==> config.mk <==
export PLATFORM = asap7
export DESIGN_NAME = pc_branch_unit_flat
export DESIGN_NICKNAME = d
export VERILOG_FILES = /design/src/rtl/pc_branch_if.sv /design/src/rtl/pc_branch_unit.sv /design/src/flat_wrapper.sv
export SDC_FILE = /design/constraint.sdc
export NUM_CORES = 1
export LEC_CHECK = 0
export ABC_CLOCK_PERIOD_IN_PS = 430
export BUFFER_PORTS_ARGS = -buffer_cell BUFx2_ASAP7_75t_R
export CORE_UTILIZATION = 51
export CORNER = BC
export DETAILED_ROUTE_END_ITERATION = 6
export PLACE_DENSITY = 0.85
export SLEW_MARGIN = 20
export SYNTH_ARGS = -nofsm -noshare
export SYNTH_HDL_FRONTEND = slang
export SYNTH_SLANG_ARGS = --single-unit
==> constraint.sdc <==
# times in ps, capacitances in fF
create_clock -name CLOCK -period 430 [get_ports CLOCK]
set_clock_uncertainty 15 [all_clocks]
set_input_delay 86 -clock CLOCK [delete_from_list [all_inputs] [get_ports CLOCK]]
set_output_delay 86 -clock CLOCK [all_outputs]
set_load 1 [all_outputs]
==> src/rtl/pc_branch_if.sv <==
// pc_branch_if: bundle between the EX stage (master) and pc_branch_unit (slave).
// EX drives the branch operands and condition bits. The unit returns the program
// counter, its pipeline copies, the squash control and the branch statistics.
interface pc_branch_if #(
    parameter int CNT_W = 16
);
    logic [31:0]      BrA;
    logic [31:0]      RAA;
    logic             BS_one;
    logic             BS_zero;
    logic             PS_out;
    logic             Z;
    logic [31:0]      PC;
    logic [31:0]      PC_1;
    logic [31:0]      PC_D;
    logic [31:0]      PC_M2;
    logic             FLUSH;
    logic             BR_TAKEN;
    logic [CNT_W-1:0] BR_COUNT;

    // EX side: produces the branch operands and consumes the PC copies.
    modport master (
        output BrA, RAA, BS_one, BS_zero, PS_out, Z,
        input  PC, PC_1, PC_D, PC_M2, FLUSH, BR_TAKEN, BR_COUNT
    );

    // Branch unit side: resolves the branch and owns the PC.
    modport slave (
        input  BrA, RAA, BS_one, BS_zero, PS_out, Z,
        output PC, PC_1, PC_D, PC_M2, FLUSH, BR_TAKEN, BR_COUNT
    );
endinterface

==> src/rtl/pc_branch_unit.sv <==
// pc_branch_unit: resolves the EX-stage branch and owns the program counter.
// A taken branch redirects the PC on the next cycle. The next FLUSH_CYCLES
// non-stalled cycles then squash the wrong-path IF/DOF contents.
// Optional feature macro PC_DELAY_SLOT_EN selects architected delay slots.
// In that build FLUSH is never raised and the branch select is decoded on every
// non-stalled cycle.
module pc_branch_unit #(
    parameter logic [31:0] RESET_VECTOR = 32'h0000_0000,
    parameter int          FLUSH_CYCLES = 2,
    parameter int          CNT_W        = 16
) (
    input  logic CLOCK,
    input  logic RESET,
    input  logic STALL,
    pc_branch_if.slave br
);

`ifdef PC_DELAY_SLOT_EN
    localparam bit SQUASH_EN = 1'b0;
`else
    localparam bit SQUASH_EN = 1'b1;
`endif

    typedef enum logic {ST_RUN, ST_FLUSH} state_t;

    state_t           state_q, state_d;
    logic [31:0]      pc_q, pc_d;
    logic [31:0]      pcd_q, pcd_d;
    logic [31:0]      pcm2_q, pcm2_d;
    logic             flush_q, flush_d;
    logic             taken_q, taken_d;
    logic [CNT_W-1:0] count_q, count_d;
    logic [1:0]       cnt_q, cnt_d;
    logic [31:0]      pc_inc;
    logic             take;
    logic [31:0]      target;

    assign pc_inc = pc_q + 32'd1;

    // Decode the branch select into a take decision and a target address.
    always_comb begin
        // NOTE: every signal assigned in always_comb gets a default first, so no path can infer a latch.
        take   = 1'b0;
        target = br.BrA;
        unique case ({br.BS_one, br.BS_zero})
            2'b01:   take = br.Z ^ br.PS_out;
            2'b10: begin
                take   = 1'b1;
                target = br.RAA;
            end
            2'b11:   take = 1'b1;
            default: take = 1'b0;
        endcase
    end

    // Next-state logic for the PC pipeline, the squash FSM and the branch counter.
    always_comb begin
        state_d = state_q;
        pc_d    = pc_q;
        pcd_d   = pcd_q;
        pcm2_d  = pcm2_q;
        flush_d = flush_q;
        cnt_d   = cnt_q;
        count_d = count_q;
        taken_d = 1'b0;
        if (!STALL) begin
            pc_d   = pc_inc;
            pcd_d  = pc_inc;
            pcm2_d = pcd_q;
            if (state_q == ST_RUN) begin
                if (take) begin
                    pc_d    = target;
                    taken_d = 1'b1;
                    if (count_q != {CNT_W{1'b1}}) begin
                        count_d = count_q + 1'b1;
                    end
                    if (SQUASH_EN) begin
                        cnt_d   = 2'(FLUSH_CYCLES);
                        flush_d = 1'b1;
                        state_d = ST_FLUSH;
                    end
                end
            end else begin
                // The wrong path is being squashed, so the branch select is ignored here.
                cnt_d = cnt_q - 2'd1;
                if (cnt_q == 2'd1) begin
                    flush_d = 1'b0;
                    state_d = ST_RUN;
                end
            end
        end
    end

    // State register with a synchronous active-low reset. Reset takes priority over STALL.
    always_ff @(posedge CLOCK) begin
        // NOTE: sequential state uses non-blocking assignments, so every register samples pre-edge values.
        if (!RESET) begin
            state_q <= ST_RUN;
            pc_q    <= RESET_VECTOR;
            pcd_q   <= 32'd0;
            pcm2_q  <= 32'd0;
            flush_q <= 1'b0;
            taken_q <= 1'b0;
            count_q <= '0;
            cnt_q   <= 2'd0;
        end else begin
            state_q <= state_d;
            pc_q    <= pc_d;
            pcd_q   <= pcd_d;
            pcm2_q  <= pcm2_d;
            flush_q <= flush_d;
            taken_q <= taken_d;
            count_q <= count_d;
            cnt_q   <= cnt_d;
        end
    end

    assign br.PC       = pc_q;
    assign br.PC_1     = pc_inc;
    assign br.PC_D     = pcd_q;
    assign br.PC_M2    = pcm2_q;
    assign br.FLUSH    = flush_q;
    assign br.BR_TAKEN = taken_q;
    assign br.BR_COUNT = count_q;

endmodule

==> src/flat_wrapper.sv <==
// flat-port wrapper written by rule: the top's interface ports become plain ports
module pc_branch_unit_flat 
#(
    parameter logic [31:0] RESET_VECTOR = 32'h0000_0000,
    parameter int          FLUSH_CYCLES = 2,
    parameter int          CNT_W        = 16
)
  (CLOCK, RESET, STALL, br_BrA, br_RAA, br_BS_one, br_BS_zero, br_PS_out, br_Z, br_PC, br_PC_1, br_PC_D, br_PC_M2, br_FLUSH, br_BR_TAKEN, br_BR_COUNT);
  pc_branch_if #(.CNT_W(CNT_W)) br_i ();
  input  logic CLOCK;
  input  logic RESET;
  input  logic STALL;
  input wire logic [$bits(br_i.BrA)-1:0] br_BrA;
  input wire logic [$bits(br_i.RAA)-1:0] br_RAA;
  input wire logic [$bits(br_i.BS_one)-1:0] br_BS_one;
  input wire logic [$bits(br_i.BS_zero)-1:0] br_BS_zero;
  input wire logic [$bits(br_i.PS_out)-1:0] br_PS_out;
  input wire logic [$bits(br_i.Z)-1:0] br_Z;
  output wire logic [$bits(br_i.PC)-1:0] br_PC;
  output wire logic [$bits(br_i.PC_1)-1:0] br_PC_1;
  output wire logic [$bits(br_i.PC_D)-1:0] br_PC_D;
  output wire logic [$bits(br_i.PC_M2)-1:0] br_PC_M2;
  output wire logic [$bits(br_i.FLUSH)-1:0] br_FLUSH;
  output wire logic [$bits(br_i.BR_TAKEN)-1:0] br_BR_TAKEN;
  output wire logic [$bits(br_i.BR_COUNT)-1:0] br_BR_COUNT;
  assign br_i.BrA = br_BrA;
  assign br_i.RAA = br_RAA;
  assign br_i.BS_one = br_BS_one;
  assign br_i.BS_zero = br_BS_zero;
  assign br_i.PS_out = br_PS_out;
  assign br_i.Z = br_Z;
  assign br_PC = br_i.PC;
  assign br_PC_1 = br_i.PC_1;
  assign br_PC_D = br_i.PC_D;
  assign br_PC_M2 = br_i.PC_M2;
  assign br_FLUSH = br_i.FLUSH;
  assign br_BR_TAKEN = br_i.BR_TAKEN;
  assign br_BR_COUNT = br_i.BR_COUNT;
  pc_branch_unit #(.RESET_VECTOR(RESET_VECTOR), .FLUSH_CYCLES(FLUSH_CYCLES), .CNT_W(CNT_W)) u_core (.CLOCK(CLOCK), .RESET(RESET), .STALL(STALL), .br(br_i));
endmodule
* Yosys cells after proc, flatten, opt, wreduce, memory -nomap -nowiden *
Index checks and enable logic that the tools add are counted.

storage, ports and cells
  input port bits = 71
  output and inout port bits = 146
  register bits = 117

cells by class
  $add $sub $neg = 3
  bitwise logic cells = 4
  muxes and demuxes = 12
  reductions and logical operators = 6
  equal/unequal tests = 6

operators by type and width
  operator                 number
  $mux W32                 3
  $add A32 B1 Y32 const B  1
  $add A16 B1 Y16 const B  1
  $ne A16 B16 Y1 const B   1
  $mux W1                  6
  $eq A2 B1 Y1 const B     2
  $eq A2 B2 Y1 const B     2
  $mux W2                  2
  $reduce_and A4 Y1        1
  $not A1 Y1               3
  $reduce_and A3 Y1        1
  $reduce_or A3 Y1         1
  $ne A2 B2 Y1 const B     1
  $pmux W1 S2              1
  $reduce_and A2 Y1        1
  $reduce_bool A2 Y1       1
  $reduce_or A2 Y1         1
  $sub A2 B1 Y2 const B    1
  $xor A1 B1 Y1            1

* Depth between registers and ports, before layout *
Gate-level depths: netlist of the first run.

  depth in word-level cells = 5
  depth in mapped cells = 8
  mapped depth without buffers = 5

* Worst setup path after synthesis of the first run *
Ideal clock, no wire load.

  path kind = reg-to-output
  start = register u_core.pc_q[0], in the netlist u_core.br.PC[0]
  end = output br_PC_1[26]
  data arrival time = 215.6 ps
  data required time = 329.0 ps
  stages on the path, launching flop included = 9
  slack = 113.4 ps
  cells stage by stage = DFFHQNx1 BUFx6f OR5x1 BUFx6f OR2x6 OR3x1 BUFx6f OR3x2 XNOR2x2

between the ends
  cells in the longest elaborated chain, start to end = 1

RTL lines
  element                 line                   source
  from (decl)             pc_branch_unit.sv:27   logic [31:0] pc_q, pc_d;
  from (signal assigned)  pc_branch_unit.sv:108  pc_q <= pc_d;
  $add A32 B1 Y32         pc_branch_unit.sv:38   assign pc_inc = pc_q + 32'd1;
  to (decl)               flat_wrapper.sv:20     output wire logic [$bits(br_i.PC_1)-1:0] br_PC_1;

No other way between the ends.

* Worst setup path after layout of the first run *
  start = register u_core.pc_q[1], in the netlist u_core.br.PC[1]
  end = output br_PC_1[26]

The elaborated chain is that of the path after synthesis.

==> impl_metrics.env, run 1 <==
export IMPL_cts_max_level=4
export IMPL_drc=0
export IMPL_arrival_ps=319
export IMPL_hold_violations=0
export IMPL_end_kind="primary output"
export IMPL_fin_cells=1167
export IMPL_worstMarginPinSlew_ps=160.3
export IMPL_clock_path_buffers=2
export IMPL_synth_area_top_cells="DFFHQNx1, AND3x1, AO21x1"
export IMPL_routed_wl_um=2524
export IMPL_fmax_mhz=2383
export IMPL_critPathMaxFanout=10
export IMPL_synth_top_cell_by_area="DFFHQNx1"
export IMPL_avgSynthCellArea_um2=0.1167
export IMPL_die_h_um=16.14
export IMPL_diodes=0
export IMPL_total_leakage_power_nw=81.22
export IMPL_crit_end="br_PC_1[26]"
export IMPL_ys_seq_area_frac=0.3346
export IMPL_wl_per_cell_um=2.163
export IMPL_r2r_start="u_core.br.PC[1]"
export IMPL_setup_ws_ps=10.37
export IMPL_via_per_inst=7.374
export IMPL_synth_ff_type="DFFHQNx1"
export IMPL_cts_hold_buffers_added=0
export IMPL_cts_made_buffers=17
export IMPL_synth_most_common_cell="INVx1"
export IMPL_maxCapViolCount=0
export IMPL_first_iter_violations=205
export IMPL_dp_final_hpwl_um=1871
export IMPL_ant_nets=0
export IMPL_startpoint_type="flop"
export IMPL_post_place_ws_ps=70.12
export IMPL_globalplace_congestion=0.5766
export IMPL_first_pass_iters=4
export IMPL_io_buffers=216
export IMPL_initial_core_util=0.5153
export IMPL_grtUsageTotal=0.1152
export IMPL_coreArea_um2=197.9
export IMPL_die_x_um=16.14
export IMPL_yosysTopAreaCellShare=0.3346
export IMPL_rrSetupSlack_ps=165
export IMPL_rsz0062_at_grt="no"
export IMPL_dpl_cell_area_um2=116.4
export IMPL_ys_warn_count=1
export IMPL_die_area_um2=260.5
export IMPL_finalPower_mw=1.256
export IMPL_ys_async_sr_fraction=0
export IMPL_synthDistinctLibCells=37
export IMPL_syn_area_um2=102.0
export IMPL_relSlewSlack=0.4991
export IMPL_cts_root_buf="BUFx4"
export IMPL_cts_tree="done"
export IMPL_grt_max_degree=61
export IMPL_cp_required_ps=329
export IMPL_drive_above_1_share=0.4337
export IMPL_power_density_nw_per_um2=10240
export IMPL_final_util=0.6197
export IMPL_timing_final_crit_share=0.9759
export IMPL_ir_drop_mv=3.266
export IMPL_clock_sinks=117
export IMPL_status="completed"
export IMPL_final_nets=1121
export IMPL_area_growth_pct=20.28
export IMPL_nFillCells=1094
export IMPL_finalInstanceArea_um2=122.6
export IMPL_hold_class="flop to flop"
export IMPL_tns_ps=0
export IMPL_grt_pass1_wl_um=3897
export IMPL_grt_overflow=0
export IMPL_r2r_cells=5
export IMPL_hold_slack_ps=26.66
export IMPL_worstHoldPathCells=1
export IMPL_clock_latency_ps=62
export IMPL_fp_row_count=52
export IMPL_worstSetupStartpoint="u_core.br.PC[1]"
export IMPL_finalSetupViolCount=0
export IMPL_timing_rr_end="u_core.br.PC_D[26]"
export IMPL_grt_pass1_vias=7718
export IMPL_placed_cells=1135
export IMPL_syn_inst=874
export IMPL_vias=8605
export IMPL_synth_seq_cells=117
export IMPL_critical_path_class="flop to primary output"
export IMPL_pin_count=217
export IMPL_fin_crit_ps=419.6
export IMPL_synth_common_cells="INVx1, DFFHQNx1, AND3x1"
export IMPL_drv_slew=0
export IMPL_path_clk_slew_ps=11
export IMPL_synthesis_nets=945
## placed cells by master (no fill, tap or decap), types with 2 or more instances in the layout
cell type and n:
AND2x2 61, AND3x1 106, AND4x1 14, AND5x1 4, AO211x2 3, AO21x1 66
AO221x1 8, AO22x1 2, AO31x2 3, AO32x1 19, AOI21x1 8, BUFx10 16
BUFx12 3, BUFx2 216, BUFx24 3, BUFx3 11, BUFx4f 2, DFFHQNx1 117
INVx1 128, INVx3 3, INVx5 3, NAND2x1 48, NOR2x1 23, NOR3x1 2
OA211x2 45, OA21x2 45, OA31x2 3, OAI21x1 9, OR2x2 9, OR3x1 24
OR3x2 2, OR4x1 19, OR5x1 3, XNOR2x2 24
## worst min path at each step
stage	to	slack, ps	start
finish	u_core.br.BR_COUNT[6]	27	u_core.br.BR_COUNT[6]
global route	u_core.br.BR_COUNT[6]	28	u_core.br.BR_COUNT[6]
CTS	u_core.br.BR_COUNT[6]	26	u_core.br.BR_COUNT[6]
detailed placement	u_core.br.BR_COUNT[6]	26	u_core.br.BR_COUNT[6]
global placement	u_core.br.BR_COUNT[6]	26	u_core.br.BR_COUNT[6]
floorplan	u_core.br.BR_COUNT[6]	24	u_core.br.BR_COUNT[6]
## area by class of cell
class                   instances  area [µm²]  area share
clock buffers                  26       5.686     0.04637
repair buffers                227       16.78      0.1368
multi-input cells             559       56.89      0.4639
inverters                     128       5.599     0.04565
flip-flops and latches        117       34.12      0.2782
well taps                     104       3.033     0.02473
clock inverters                 6      0.5249    0.004280
## power by group
part	total (mW)	leakage [nW]	internal [mW]	switching [mW]
Clock	0.572	5.87	0.381	0.190
Sequential	0.463	19.1	0.442	0.0210
Combinational	0.222	56.2	0.115	0.107
## cells by family after synthesis
logic type / Yosys count / share of synthesized area
simple gates: 321 / 0.2870
compound gates: 213 / 0.2315
buf+inv: 198 / 0.1075
flops: 117 / 0.3346
xor+xnor: 25 / 0.03933
## repair_timing
action,in CTS,in global routing
setup endpoints to repair,0,2
gates resized for setup,0,1
setup buffers,0,0
endpoints found under the hold margin,0,0
## flip-flops by register name, summed over array words and instances (netlist names)
name	count
u_core.cnt_q	2
u_core.br.PC_D	32
u_core.br.PC_M2	32
u_core.state_q	1
u_core.br.BR_COUNT	16
u_core.br.FLUSH	1
u_core.br.PC	32
u_core.br.BR_TAKEN	1
## critical path: stages, from the launching register on
cell and delay [ps]:
DFFHQNx1 53, OR5x2 56, OR2x6 29, OR3x1 40, OR3x2 38, XNOR2x2 24, BUFx2 13
## per-layer routing
layer	vias to the layer above	global-route usage	wire, µm
M7	-	0	0
M6	0	0	1
M5	2	0.03536	97
M4	135	0.04650	352
M3	728	0.2116	1136
M2	4401	0.2719	936
M1	3339	-	-
(Power assumes the default switching activity.)
==> run 2, diff against run 1 <==
--- a/config.mk
+++ b/config.mk
@@ -5,12 +5,13 @@
 export SDC_FILE = /design/constraint.sdc
 export NUM_CORES = 1
 export LEC_CHECK = 0
-export ABC_CLOCK_PERIOD_IN_PS = 430
-export BUFFER_PORTS_ARGS = -buffer_cell BUFx2_ASAP7_75t_R
+export ABC_CLOCK_PERIOD_IN_PS = 540
+export BUFFER_PORTS_ARGS = -buffer_cell BUFx4_ASAP7_75t_R
 export CORE_UTILIZATION = 51
 export CORNER = BC
 export DETAILED_ROUTE_END_ITERATION = 6
 export PLACE_DENSITY = 0.85
+export REMOVE_ABC_BUFFERS = 1
 export SLEW_MARGIN = 20
 export SYNTH_ARGS = -nofsm -noshare
 export SYNTH_HDL_FRONTEND = slang
==> constraint.sdc (replaced) <==
# times in ps, capacitances in fF
create_clock -name CLOCK -period 540 [get_ports CLOCK]
set_clock_uncertainty 15 [all_clocks]
set_input_delay 108 -clock CLOCK [delete_from_list [all_inputs] [get_ports CLOCK]]
set_output_delay 108 -clock CLOCK [all_outputs]
set_load 1 [all_outputs]
==> run 2 against run 1 <==
Sequential share of layout area fell by 1.2 points. Hold slack better by 0.91 ps. Worst setup slack better by 69 ps. Die area unchanged.
==> impl_metrics.env, run 2 (same netlist as run 1, synthesis figures left out) <==
export IMPL_status="completed"
export IMPL_end_kind="primary output"
export IMPL_io_buffers=216
export IMPL_finalSetupViolCount=0
export IMPL_ir_drop_mv=2.613
export IMPL_pin_count=217
export IMPL_via_per_inst=7.283
export IMPL_first_pass_iters=4
export IMPL_routed_wl_um=2414
export IMPL_cp_required_ps=417
export IMPL_globalplace_congestion=0.5440
export IMPL_clock_path_buffers=2
export IMPL_total_leakage_power_nw=87.37
export IMPL_cts_made_buffers=17
export IMPL_critical_path_class="flop to primary output"
export IMPL_grt_pass1_wl_um=3818
export IMPL_r2r_cells=5
export IMPL_clock_sinks=117
export IMPL_coreArea_um2=197.9
export IMPL_drv_slew=0
export IMPL_critPathMaxFanout=10
export IMPL_placed_cells=1129
export IMPL_startpoint_type="flop"
export IMPL_rrSetupSlack_ps=250
export IMPL_die_area_um2=260.5
export IMPL_timing_final_crit_share=0.8532
export IMPL_rsz0062_at_grt="no"
export IMPL_clock_latency_ps=63
export IMPL_cpPeakStageDelay_ps=60
export IMPL_ant_nets=0
export IMPL_initial_core_util=0.5153
export IMPL_worstMarginPinSlew_ps=196.6
export IMPL_layout_common_cells="BUFx4, INVx1, DFFHQNx1"
export IMPL_die_x_um=16.14
export IMPL_path_clk_slew_ps=12
export IMPL_cts_hold_buffers_added=0
export IMPL_area_growth_pct=25.47
export IMPL_tns_ps=0
export IMPL_dp_final_hpwl_um=1712
export IMPL_maxCapViolCount=0
export IMPL_final_nets=1115
export IMPL_die_h_um=16.14
export IMPL_post_cts_resized=0
export IMPL_cts_root_buf="BUFx4"
export IMPL_fmax_mhz=2171
export IMPL_grt_overflow=0
export IMPL_hold_slack_ps=27.57
export IMPL_hold_class="flop to flop"
export IMPL_cts_max_level=4
export IMPL_grtUsageTotal=0.1116
export IMPL_hold_violations=0
export IMPL_cts_tree="done"
export IMPL_grt_pass1_vias=7771
export IMPL_layout_commonest_cell="BUFx4"
export IMPL_critPathSlowestCell="OR5x1"
export IMPL_drive_above_1_share=0.4295
export IMPL_fin_crit_ps=460.7
export IMPL_cts_setup_buffers=0
export IMPL_first_iter_violations=197
export IMPL_fin_cells=1161
export IMPL_relSlewSlack=0.3857
export IMPL_arrival_ps=338
export IMPL_cp_cell_sequence="OR5x1 -> OR2x6 -> OR3x1 -> OR3x2 -> XNOR2x2 -> BUFx4"
export IMPL_worstHoldPathCells=1
export IMPL_diodes=0
export IMPL_power_density_nw_per_um2=7746
export IMPL_wl_per_cell_um=2.079
export IMPL_fp_row_count=52
export IMPL_drc=0
export IMPL_vias=8455
export IMPL_grt_max_degree=98
run 2: changes by cell type in the layout (fill, tap and decap cells not counted):
cell    delta
OR5x1      +1
BUFx3      -7
BUFx4f     -2
INVx3      +2
BUFx24     -1
BUFx4    +216
BUFx2    -214
OR5x2      -1
run 2: final timing paths:
| path | start | to |
|---|---|---|
| setup / recovery | u_core.br.PC[0] | br_PC_1[26] |
| hold / removal | u_core.br.BR_COUNT[14] | u_core.br.BR_COUNT[14] |
| setup reg to reg | u_core.state_q | u_core.br.BR_COUNT[14] |
| hold reg to reg | u_core.br.BR_COUNT[14] | u_core.br.BR_COUNT[14] |
run 2: where the power goes:
part / switching (mW) / internal [mW] / leakage [nW]
registers: 0.0176 / 0.352 / 19.1
clock network: 0.152 / 0.274 / 5.38
logic: 0.0827 / 0.113 / 62.9
run 2: final cells by class:
type                       instances  area, µm²
clock buffer                      24      5.088
tap                              104      3.033
fill                            1045      69.95
multi-input combinational        559      56.88
timing repair buffer             221      22.54
clock inverter                     8     0.6707
inverter                         128      5.599
sequential                       117      34.12
run 2: metrics by stage:
step	area (µm²)	total power, mW	util	setup WS [ps]
4_1_cts	127.9	0.9926	0.6465	79.14
6_report	127.9	0.9909	0.6465	79.28
5_1_grt	127.9	1.013	0.6465	70.59
2_1_floorplan	96.59	0.4836	-	180.0
3_3_place_gp	122.2	0.5727	0.6174	150.5
3_5_place_dp	122.2	0.5739	0.6174	146.5
run 2: layer usage:
metal	routed length, µm	vias to the layer above	global-route usage	share of wire
M7	0	-	0	0
M6	0	0	0	0
M5	103	0	0.03754	0.043
M4	305	124	0.04545	0.13
M3	1119	600	0.2128	0.46
M2	886	4404	0.2508	0.37
M1	-	3327	-	-
run 2: critical path: cells and delay by family (launching register included):
kind / cells / cell delay, ps
buffers and inverters: 1 / 17
XOR/XNOR: 1 / 24
flip-flops: 1 / 59
AND/OR/NAND/NOR: 4 / 170
